## src/rtl/led_fader.sv

```systemverilog
// Per-channel LED fader: each output ramps its PWM brightness one level
// per step toward full-on or full-off, following the upstream on/off request.
module led_fader #(
    parameter int N_LED    = 18,
    parameter int PWM_BITS = 4,
    parameter int STEP_DIV = 4
) (
    input  logic             clk,
    input  logic             rst,
    input  logic [N_LED-1:0] led_in,
    output logic [N_LED-1:0] led_out,
    output logic             busy,
    output logic             step_tick
);

    localparam int DIV_W = (STEP_DIV > 1) ? $clog2(STEP_DIV) : 1;
    localparam logic [PWM_BITS-1:0] MAX      = '1;
    localparam logic [DIV_W-1:0]    DIV_LAST = DIV_W'(STEP_DIV - 1);

    logic [PWM_BITS-1:0]             pwm_cnt;
    logic [DIV_W-1:0]                div_cnt;
    logic [N_LED-1:0]                req;
    logic [N_LED-1:0][PWM_BITS-1:0]  level;
    logic                            pwm_wrap;
    logic                            step;

    assign pwm_wrap = (pwm_cnt == MAX);
    assign step     = pwm_wrap && (div_cnt == DIV_LAST);

    always_ff @(posedge clk or posedge rst) begin
        if (rst) begin
            pwm_cnt   <= '0;
            div_cnt   <= '0;
            step_tick <= 1'b0;
            req       <= '0;
        end else begin
            pwm_cnt   <= pwm_cnt + 1'b1;
            step_tick <= step;
            req       <= led_in;
            if (pwm_wrap) begin
                div_cnt <= (div_cnt == DIV_LAST) ? '0 : div_cnt + 1'b1;
            end
        end
    end

    // Levels saturate at both ends, so a reversal just flips the direction.
    always_ff @(posedge clk or posedge rst) begin
        if (rst) begin
            level   <= '0;
            led_out <= '0;
        end else begin
            for (int i = 0; i < N_LED; i++) begin
                led_out[i] <= (level[i] == MAX) || (pwm_cnt < level[i]);
                if (step) begin
                    if (req[i] && level[i] != MAX) begin
                        level[i] <= level[i] + 1'b1;
                    end else if (!req[i] && level[i] != '0) begin
                        level[i] <= level[i] - 1'b1;
                    end
                end
            end
        end
    end

    always_comb begin
        busy = 1'b0;
        for (int i = 0; i < N_LED; i++) begin
            if (level[i] != (req[i] ? MAX : '0)) begin
                busy = 1'b1;
            end
        end
    end

endmodule

```

## config.mk

```make
export PLATFORM = ihp-sg13g2
export DESIGN_NAME = led_fader
export DESIGN_NICKNAME = d
export VERILOG_FILES = /design/src/rtl/led_fader.sv
export SDC_FILE = /design/constraint.sdc
export NUM_CORES = 1
export LEC_CHECK = 0
export BUFFER_PORTS_ARGS = -buffer_cell sg13g2_buf_2
export CORE_AREA = 25 25 176 179
export CTS_BUF_LIST = sg13g2_buf_8
export CTS_CLUSTER_DIAMETER = 40
export DETAILED_ROUTE_END_ITERATION = 10
export DIE_AREA = 0 0 201 204
export GPL_ROUTABILITY_DRIVEN = 0
export PLACE_DENSITY = 0.86
export SLEW_MARGIN = 20
export SYNTH_ARGS = -nofsm -noshare
export SYNTH_HDL_FRONTEND = slang
export SYNTH_SLANG_ARGS = --single-unit
```

## constraint.sdc

```tcl
create_clock -name clk -period 3.4 [get_ports clk]
set_input_delay 0.51 -clock clk [delete_from_list [all_inputs] [get_ports clk]]
set_output_delay 0.51 -clock clk [all_outputs]
set_load 0.005 [all_outputs]
```

==> impl_metrics.toml, run 1 <==
[global_routing]
grt_max_degree = 17
grt_pass1_wl_mm = 42.7
track_usage_pct = 8.63
antenna_found_initial = 0
grt_pass1_vias = 7040
grt_overflow_total = 0

[critical_path]
endpoint_kind = "output pin"
crit_required_ns = 2.89
path_class = "reg -> out"
r2r-start = "pwm_cnt[0]$_DFF_PP0_"
crit_chain = "and3_1 -> a22oi_1 -> nor4_1 -> and2_1 -> nand4_1 -> buf_2"
cp.arrival_ns = 1.54
slowest_stage = "dfrbpq_1"
r2r_cells = 10
worst_setup_path_start_kind = "register"
timing.rr.end = "level[39]$_DFFE_PP0P_"
worst-path-buf-inv = 1
cp_max_fo = 8
slowest_delay_ns = 0.26
reg2reg_slack_ns = 1.43
critical-path-top-delay-family = "simple AND/OR/NAND/NOR gates"

[clocking]
root_buffer = "buf_8"
cts_tree = "done"
clk_pin_slew_ns = 0.02
ctsHoldBuffers = 0
ctsResizeCount = 0
ctsLongestPathBuffers = 3
clock-sinks = 115
clock_latency_ns = 0.30
cts_buffers = 49
htree_levels = 5
post-cts-setup-buffers = 0

[synth]
synth_comb_area_leader = "simple AND/OR/NAND/NOR gates"
synth_area_sq_mm = 0.0138
ys_top_cells_by_area = "dfrbpq_1, a21oi_1, a221oi_1"
yosysTopAreaCell = "dfrbpq_1"
synth.avg_cell_area_sq_um = 14.1
ys_seq_area_share_pct = 40.8
synth_compound_area_share_pct = 19.3
synth-seq-cells = 115
synth_top_cell_area_share_pct = 40.8
synth_cell_types = 31
muxShareOfSynthArea_pct = 0.526
ys.warnings.count = 1
yosys.area_share.simple_pct = 26.9
synthCells = 977
synth_nets = 997
synthXorXnorAreaFrac_pct = 2.21

[die]
dieArea_sq_mm = 0.0410
tap_cells = 0
fp.dieH_microns = 204
core_sq_mm = 0.0227
start_util_pct = 60.7
ios = 40
die_w_microns = 201
fp-row-count = 40

[timing]
max_freq_ghz = 0.488
rsz0062_at_grt = "false"
setup_viol = 0
tightest_slew_ns = 0.260
slew_violations = 0
tns_ns = 0
drv_fanout = 1
min_period_ns = 2.05
period_share_pct = 60.2
finalHoldViolCount = 0
skew_ns = 0.00564
fin_ws_ns = 1.35
slew_headroom_pct = 89.6

[drt]
wire_per_inst_microns = 24.2
wl_metal2_mm = 13.2
drc = 0
drtAntennaViolNets = 0
top_layer = "Metal5"
drtIter0Drc = 649
wl_metal3_mm = 11.3
wirelength_mm = 26.2
drtPass1Iterations = 5
routed-wl-metal4_mm = 1.59
vias = 7452
routed_via_density = 6.88

[layout]
drive_above_1_share_pct = 8.31
diodes = 0
synthToLayoutAreaGrowth_pct = 10.4
final_nets = 1092
utilization_pct = 67.1
final_cell_mix = "buf_1, dfrbpq_1, a21oi_1"
layout_commonest_cell = "buf_1"

[placed_design]
pre_cts_ws_ns = 1.50
io_buffer_count = 39
post-dp-hpwl_mm = 18.8

[power]
p_per_area_mw_per_mm2 = 227
power_uw = 3450
power.leakage_uw = 0.558
irDropWorstVdd_mv = 5.73

[min_path]
min_path_cells = 1
hp-class = "reg -> reg"
hp-start = "div_cnt[1]$_DFFE_PP0P_"
min_to = "div_cnt[1]$_DFFE_PP0P_"

[run]
drv_cap = 0

[run_status]
violations = "max-fanout violations"
status = "complete, but fails checks"
[registers in the layout, indices dropped and copies added (netlist names)]
name / cells
pwm_cnt: 4
led_out: 18
req: 18
level: 72
div_cnt: 2
step_tick: 1
[logic make-up (layout without fill, tap and decap cells)]
logic type	Yosys count	count (layout)
DFF	115	115
xor gates and xnor gates	21	21
buffers and inverters	184	290
AOI/OAI and AO/OA	253	253
and+or+nand+nor	400	400
muxes	4	4
[cells in the mapped netlist, drive strengths merged]
cell	count
nand3	35
nand3b	6
and3	8
o21ai	75
a22oi	28
nor2	60
nor4	44
nor2b	27
xor2	1
and4	13
and2	12
a21oi	92
a21o	2
dfrbpq	115
mux2	4
inv	58
or3	5
or2	19
a221oi	56
nand4	30
nand2	62
or4	5
nand2b	37
buf	126
xnor2	20
nor3	37
[through the flow]
| step | cells | instance area, sq um | hold slack, ns |
|---|---|---|---|
| final | 1083 | 15200 | 0.278 |
| after global routing | 1083 | 15200 | 0.263 |
| after CTS | 1083 | 15200 | 0.272 |
| after detailed placement | 1021 | 14000 | 0.279 |
| after global placement | 1021 | 14000 | 0.270 |
| after floorplan | 977 | 13800 | 0.260 |
[report_power, final]
part	switching (uW)	internal, uW
Sequential	8.25	1830
Clock	487	1060
Combinational	42.1	20.9
Total	537	2910
[final cells by class]
cell class	count	area [sq um]
timing repair buffer	170	1300
sequential	115	5630
fill	1103	7480
multi-input combinational	678	6750
clock inverter	13	70.8
clock buffer	49	1160
inverter	58	321
[routing by layer]
layer   GRT usage (%)  vias up
Metal5              0        -
Metal2           22.0     3400
Metal3           13.1      273
Metal4          0.277        8
Metal1              -     3771
[worst max path at each step]
stage | from | end | slack (ns) | cells past startpoint
floorplan | rst | div_cnt[0]$_DFFE_PP0P_ | 0.71 | 1
global placement | pwm_cnt[0]$_DFF_PP0_ | level[39]$_DFFE_PP0P_ | 1.63 | 10
detailed placement | pwm_cnt[0]$_DFF_PP0_ | level[39]$_DFFE_PP0P_ | 1.50 | 10
CTS | level[1]$_DFFE_PP0P_ | busy | 1.29 | 7
global route | level[24]$_DFFE_PP0P_ | busy | 1.17 | 7
finish | level[31]$_DFFE_PP0P_ | busy | 1.35 | 6
(Power assumes the default switching activity.)
==> run 2, diff against run 1 <==
==> constraint.sdc (replaced) <==
create_clock -name clk -period 2 [get_ports clk]
set_input_delay 0.3 -clock clk [delete_from_list [all_inputs] [get_ports clk]]
set_output_delay 0.3 -clock clk [all_outputs]
set_load 0.005 [all_outputs]
==> impl_metrics.toml, run 2 (synthesized netlist as in run 1, its figures left out) <==
[clocking]
htree_levels = 5
cts_tree = "done"
clock_latency_ns = 0.30
ctsLongestPathBuffers = 3
cts_buffers = 49
ctsHoldBuffers = 0
clock-sinks = 115
root_buffer = "buf_8"
clk_pin_slew_ns = 0.02

[layout]
diodes = 0
largest_reg_flops = 72
final_cell_mix = "buf_1, dfrbpq_1, a21oi_1"
drive_above_1_share_pct = 8.73
layout_commonest_cell = "buf_1"
largestRegisters = "level (72), led_out (18), req (18)"
fin_cells = 1088
synthToLayoutAreaGrowth_pct = 10.8
largest-register = "level"
final_nets = 1097
utilization_pct = 67.3

[timing]
period_share_pct = 93.4
skew_ns = 0.00571
tightest_slew_ns = 0.301
slew_headroom_pct = 88.0
slew_violations = 0
tns_ns = 0
min_period_ns = 1.87
fin_ws_ns = 0.131
finalHoldViolCount = 0
drv_fanout = 1
max_freq_ghz = 0.535
rsz0062_at_grt = "false"
setup_viol = 0

[critical_path]
cp.arrival_ns = 1.57
endpoint = "busy"
reg2reg_slack_ns = 0.30
timing.rr.end = "level[71]$_DFFE_PP0P_"
endpoint_kind = "output pin"
crit_required_ns = 1.70
r2r_cells = 8
cp_max_fo = 6
r2r-start = "pwm_cnt[2]$_DFF_PP0_"
crit_start = "level[36]$_DFFE_PP0P_"
worst_setup_path_start_kind = "register"
path_class = "reg -> out"

[drt]
routed_via_density = 7.00
drc = 0
wire_per_inst_microns = 24.9
wirelength_mm = 27.1
vias = 7613
drtAntennaViolNets = 0
drtPass1Iterations = 5
drtIter0Drc = 592

[die]
start_util_pct = 60.7
core_sq_mm = 0.0227
die_w_microns = 201
ios = 40
tap_cells = 0
fp-row-count = 40
dieArea_sq_mm = 0.0410
fp.dieH_microns = 204

[placed_design]
post-dp-hpwl_mm = 19.3
io_buffer_count = 39
dp.cells = 1026
pre_cts_ws_ns = 0.300

[global_routing]
top_usage_layer = "Metal2"
grt_max_degree = 17
grt_pass1_wl_mm = 43.3
antenna_found_initial = 0
grt_pass1_vias = 7108
track_usage_pct = 8.75
grt_overflow_total = 0
grt_util_metal3_pct = 12.8
grt_use_metal2_pct = 22.9
metal4_usage_pct = 0.330

[power]
power.leakage_uw = 0.557
irDropWorstVdd_mv = 12.1
power_uw = 5880
p_per_area_mw_per_mm2 = 385

[run_status]
violations = "max-fanout violations"
status = "complete, but fails checks"

[min_path]
min_path_cells = 1
hp-class = "in -> reg"

[run]
drv_cap = 0
==> run 2: changes by cell type in the layout (fill, tap and decap cells not counted) <==
| cell | delta |
|---|---|
| buf_1 | +1 |
| buf_2 | +3 |
| inv_2 | +1 |
| buf_4 | +1 |
| inv_1 | -1 |
==> run 2: report_power, final <==
| part | internal [uW] | switching, uW |
|---|---|---|
| clock | 1810 | 836 |
| combinational | 37.2 | 72.5 |
| sequential | 3110 | 15.7 |
| total | 4960 | 924 |
==> run 2: worst min-delay path by stage <==
stage / start / end
2_1_floorplan: div_cnt[1]$_DFFE_PP0P_ / div_cnt[1]$_DFFE_PP0P_
3_3_place_gp: div_cnt[1]$_DFFE_PP0P_ / div_cnt[1]$_DFFE_PP0P_
3_5_place_dp: div_cnt[1]$_DFFE_PP0P_ / div_cnt[1]$_DFFE_PP0P_
4_1_cts: led_in[9] / req[9]$_DFF_PP0_
5_1_grt: led_in[9] / req[9]$_DFF_PP0_
6_report: led_in[9] / req[9]$_DFF_PP0_
==> run 2: timing repair <==
item / CTS / global route
resized for setup: 0 / 1
setup buffers: 0 / 0
endpoints found under the setup margin: 0 / 1
==> run 2: critical path, cell delays in order (launching register included) <==
cell,delay [ns]
dfrbpq_1,0.22
buf_2,0.13
and3_1,0.18
a22oi_1,0.14
nor4_1,0.16
and2_1,0.14
nand4_1,0.17
buf_2,0.13
==> run 2: final cells by class <==
cell class / instances / area (sq um)
timing repair buffer: 175 / 1350
sequential: 115 / 5630
inverter: 58 / 323
clock inverter: 13 / 70.8
multi-input combinational: 678 / 6750
fill: 1098 / 7430
clock buffer: 49 / 1160
==> run 2: through the flow <==
| step | hold slack [ns] | area, sq um |
|---|---|---|
| after global routing | 0.0504 | 15300 |
| after detailed placement | 0.301 | 14100 |
| final | 0.0825 | 15300 |
| after global placement | 0.270 | 14100 |
| after floorplan | 0.260 | 13800 |
| after CTS | 0.0650 | 15300 |
==> run 2: layer usage <==
metal / vias up / share of wire, % / wire [microns]
Metal1: 3795 / - / -
Metal2: 3473 / 52 / 14000
Metal3: 343 / 42 / 11400
Metal4: 2 / 6.2 / 1690
Metal5: - / 0.052 / 14
==> run 3, diff against run 2 <==
--- a/config.mk
+++ b/config.mk
@@ -6,13 +6,14 @@
 export NUM_CORES = 1
 export LEC_CHECK = 0
 export BUFFER_PORTS_ARGS = -buffer_cell sg13g2_buf_2
-export CORE_AREA = 25 25 176 179
+export CORE_AREA = 18 18 169 172
 export CTS_BUF_LIST = sg13g2_buf_8
 export CTS_CLUSTER_DIAMETER = 40
 export DETAILED_ROUTE_END_ITERATION = 10
-export DIE_AREA = 0 0 201 204
+export DIE_AREA = 0 0 187 190
 export GPL_ROUTABILITY_DRIVEN = 0
 export PLACE_DENSITY = 0.86
+export REMOVE_ABC_BUFFERS = 1
 export SLEW_MARGIN = 20
 export SYNTH_ARGS = -nofsm -noshare
 export SYNTH_HDL_FRONTEND = slang
==> impl_metrics.toml, run 3 (synthesized netlist as in run 1, its figures left out) <==
[timing]
tightest_slew_ns = 0.265
min_period_ns = 1.84
rsz0062_at_grt = "false"
skew_ns = 0.00470
slew_violations = 0
max_freq_ghz = 0.542
hold_slack_ns = 0.0864
slew_headroom_pct = 89.4
period_share_pct = 92.2
drv_fanout = 1
setup_viol = 0
finalHoldViolCount = 0

[layout]
n_fill_cell = 1117
final_cell_mix = "buf_1, dfrbpq_1, a21oi_1"
largestRegisters = "level (72), led_out (18), req (18)"
drive_above_1_share_pct = 8.46
largest_reg_flops = 72
diodes = 0
synthToLayoutAreaGrowth_pct = 10.8
layout_commonest_cell = "buf_1"
largest-register = "level"
final_nets = 1096
fin_area_sq_mm = 0.0153

[run]
drv_cap = 0

[drt]
vias = 7665
wirelength_mm = 26.7
drtIter0Drc = 855
drtAntennaViolNets = 0
drc = 0
wire_per_inst_microns = 24.5
routed_via_density = 7.05
drtPass1Iterations = 4

[global_routing]
grt_overflow_total = 0
antenna_found_initial = 0
grt_pass1_wl_mm = 43.7
top_usage_layer = "Metal2"
grt_util_metal3_pct = 14.7
grt_pass1_vias = 7096
metal4_usage_pct = 0.148
grt_use_metal2_pct = 26.7
grt_max_degree = 17
track_usage_pct = 10.1

[run_status]
violations = "max-fanout violations"
status = "complete, but fails checks"

[critical_path]
slowest_delay_ns = 0.27
endpoint_kind = "output pin"
path_class = "reg -> out"
cp_max_fo = 8
crit_chain = "and4_1 -> a22oi_1 -> nor4_1 -> and2_1 -> nand4_1 -> buf_2"
worst_setup_path_start_kind = "register"
crit_required_ns = 1.70
slowest_stage = "nor4_1"
cp.arrival_ns = 1.54

[placed_design]
post-dp-hpwl_mm = 18.7
place_area_sq_mm = 0.0140
io_buffer_count = 39

[die]
core_sq_mm = 0.0228
tap_cells = 0
start_util_pct = 60.5
die_w_microns = 187
dieArea_sq_mm = 0.0355
fp.dieH_microns = 190
ios = 40
fp-row-count = 40

[clocking]
ctsResizeCount = 0
cts_buffers = 49
root_buffer = "buf_8"
post-cts-setup-buffers = 0
ctsLongestPathBuffers = 3
clk_pin_slew_ns = 0.02
clock-sinks = 115
cts_tree = "done"
ctsHoldBuffers = 0
htree_levels = 5
clock_latency_ns = 0.30

[power]
p_per_area_mw_per_mm2 = 385
power.leakage_uw = 0.558
power_uw = 5890
irDropWorstVdd_mv = 6.84

[min_path]
hp-class = "in -> reg"
## run 3: layout make-up
class / instances / area, sq um / share of cell area, %
Clock buffer: 49 / 1160 / 7.56
Inverter: 58 / 321 / 2.10
Timing Repair Buffer: 174 / 1330 / 8.73
Sequential cell: 115 / 5630 / 36.9
Multi-Input combinational cell: 678 / 6770 / 44.3
Clock inverter: 13 / 70.8 / 0.463
## run 3: final timing paths
check | start | endpoint | slack [ns] | depth (start not counted)
max | level[23]$_DFFE_PP0P_ | busy | 0.16 | 6
min | led_in[1] | req[1]$_DFF_PP0_ | 0.09 | 1
max reg2reg | pwm_cnt[3]$_DFF_PP0_ | level[33]$_DFFE_PP0P_ | 0.45 | 8
min reg2reg | div_cnt[0]$_DFFE_PP0P_ | div_cnt[0]$_DFFE_PP0P_ | 0.31 | 1
max in group asynchronous | rst | level[23]$_DFFE_PP0P_ | 1.06 | 5
min in group asynchronous | rst | level[68]$_DFFE_PP0P_ | 0.47 | 3
## run 3: report_power, final
part	total (uW)	internal, uW	switching [uW]
Combinational	109	36.6	72.6
Clock	2660	1810	848
Sequential	3130	3110	13.9
Total	5890	4960	935
## run 3: through the flow
step / worst slack (ns) / utilization (%) / instances / setup TNS (ns)
floorplan: -0.590 / - / 851 / -90.20
finish: 0.155 / 67.1 / 1087 / 0
detailed placement: 0.429 / 61.6 / 1025 / 0
global placement: 0.422 / 61.6 / 1025 / 0
global route: 0.00890 / 67.1 / 1087 / 0
CTS: 0.0721 / 67.0 / 1087 / 0
## run 3: per-layer routing
| layer | vias to the layer above | wire length [microns] |
|---|---|---|
| Metal5 | - | 18 |
| Metal4 | 6 | 1690 |
| Metal3 | 356 | 11200 |
| Metal2 | 3519 | 13800 |
| Metal1 | 3784 | - |
## run 3: worst max-delay path: cells and delay by family (launching register included)
kind | cells | cell delay [ns]
flops | 1 | 0.26
buf+inv | 1 | 0.13
simple gates | 4 | 0.78
compound gates | 1 | 0.08
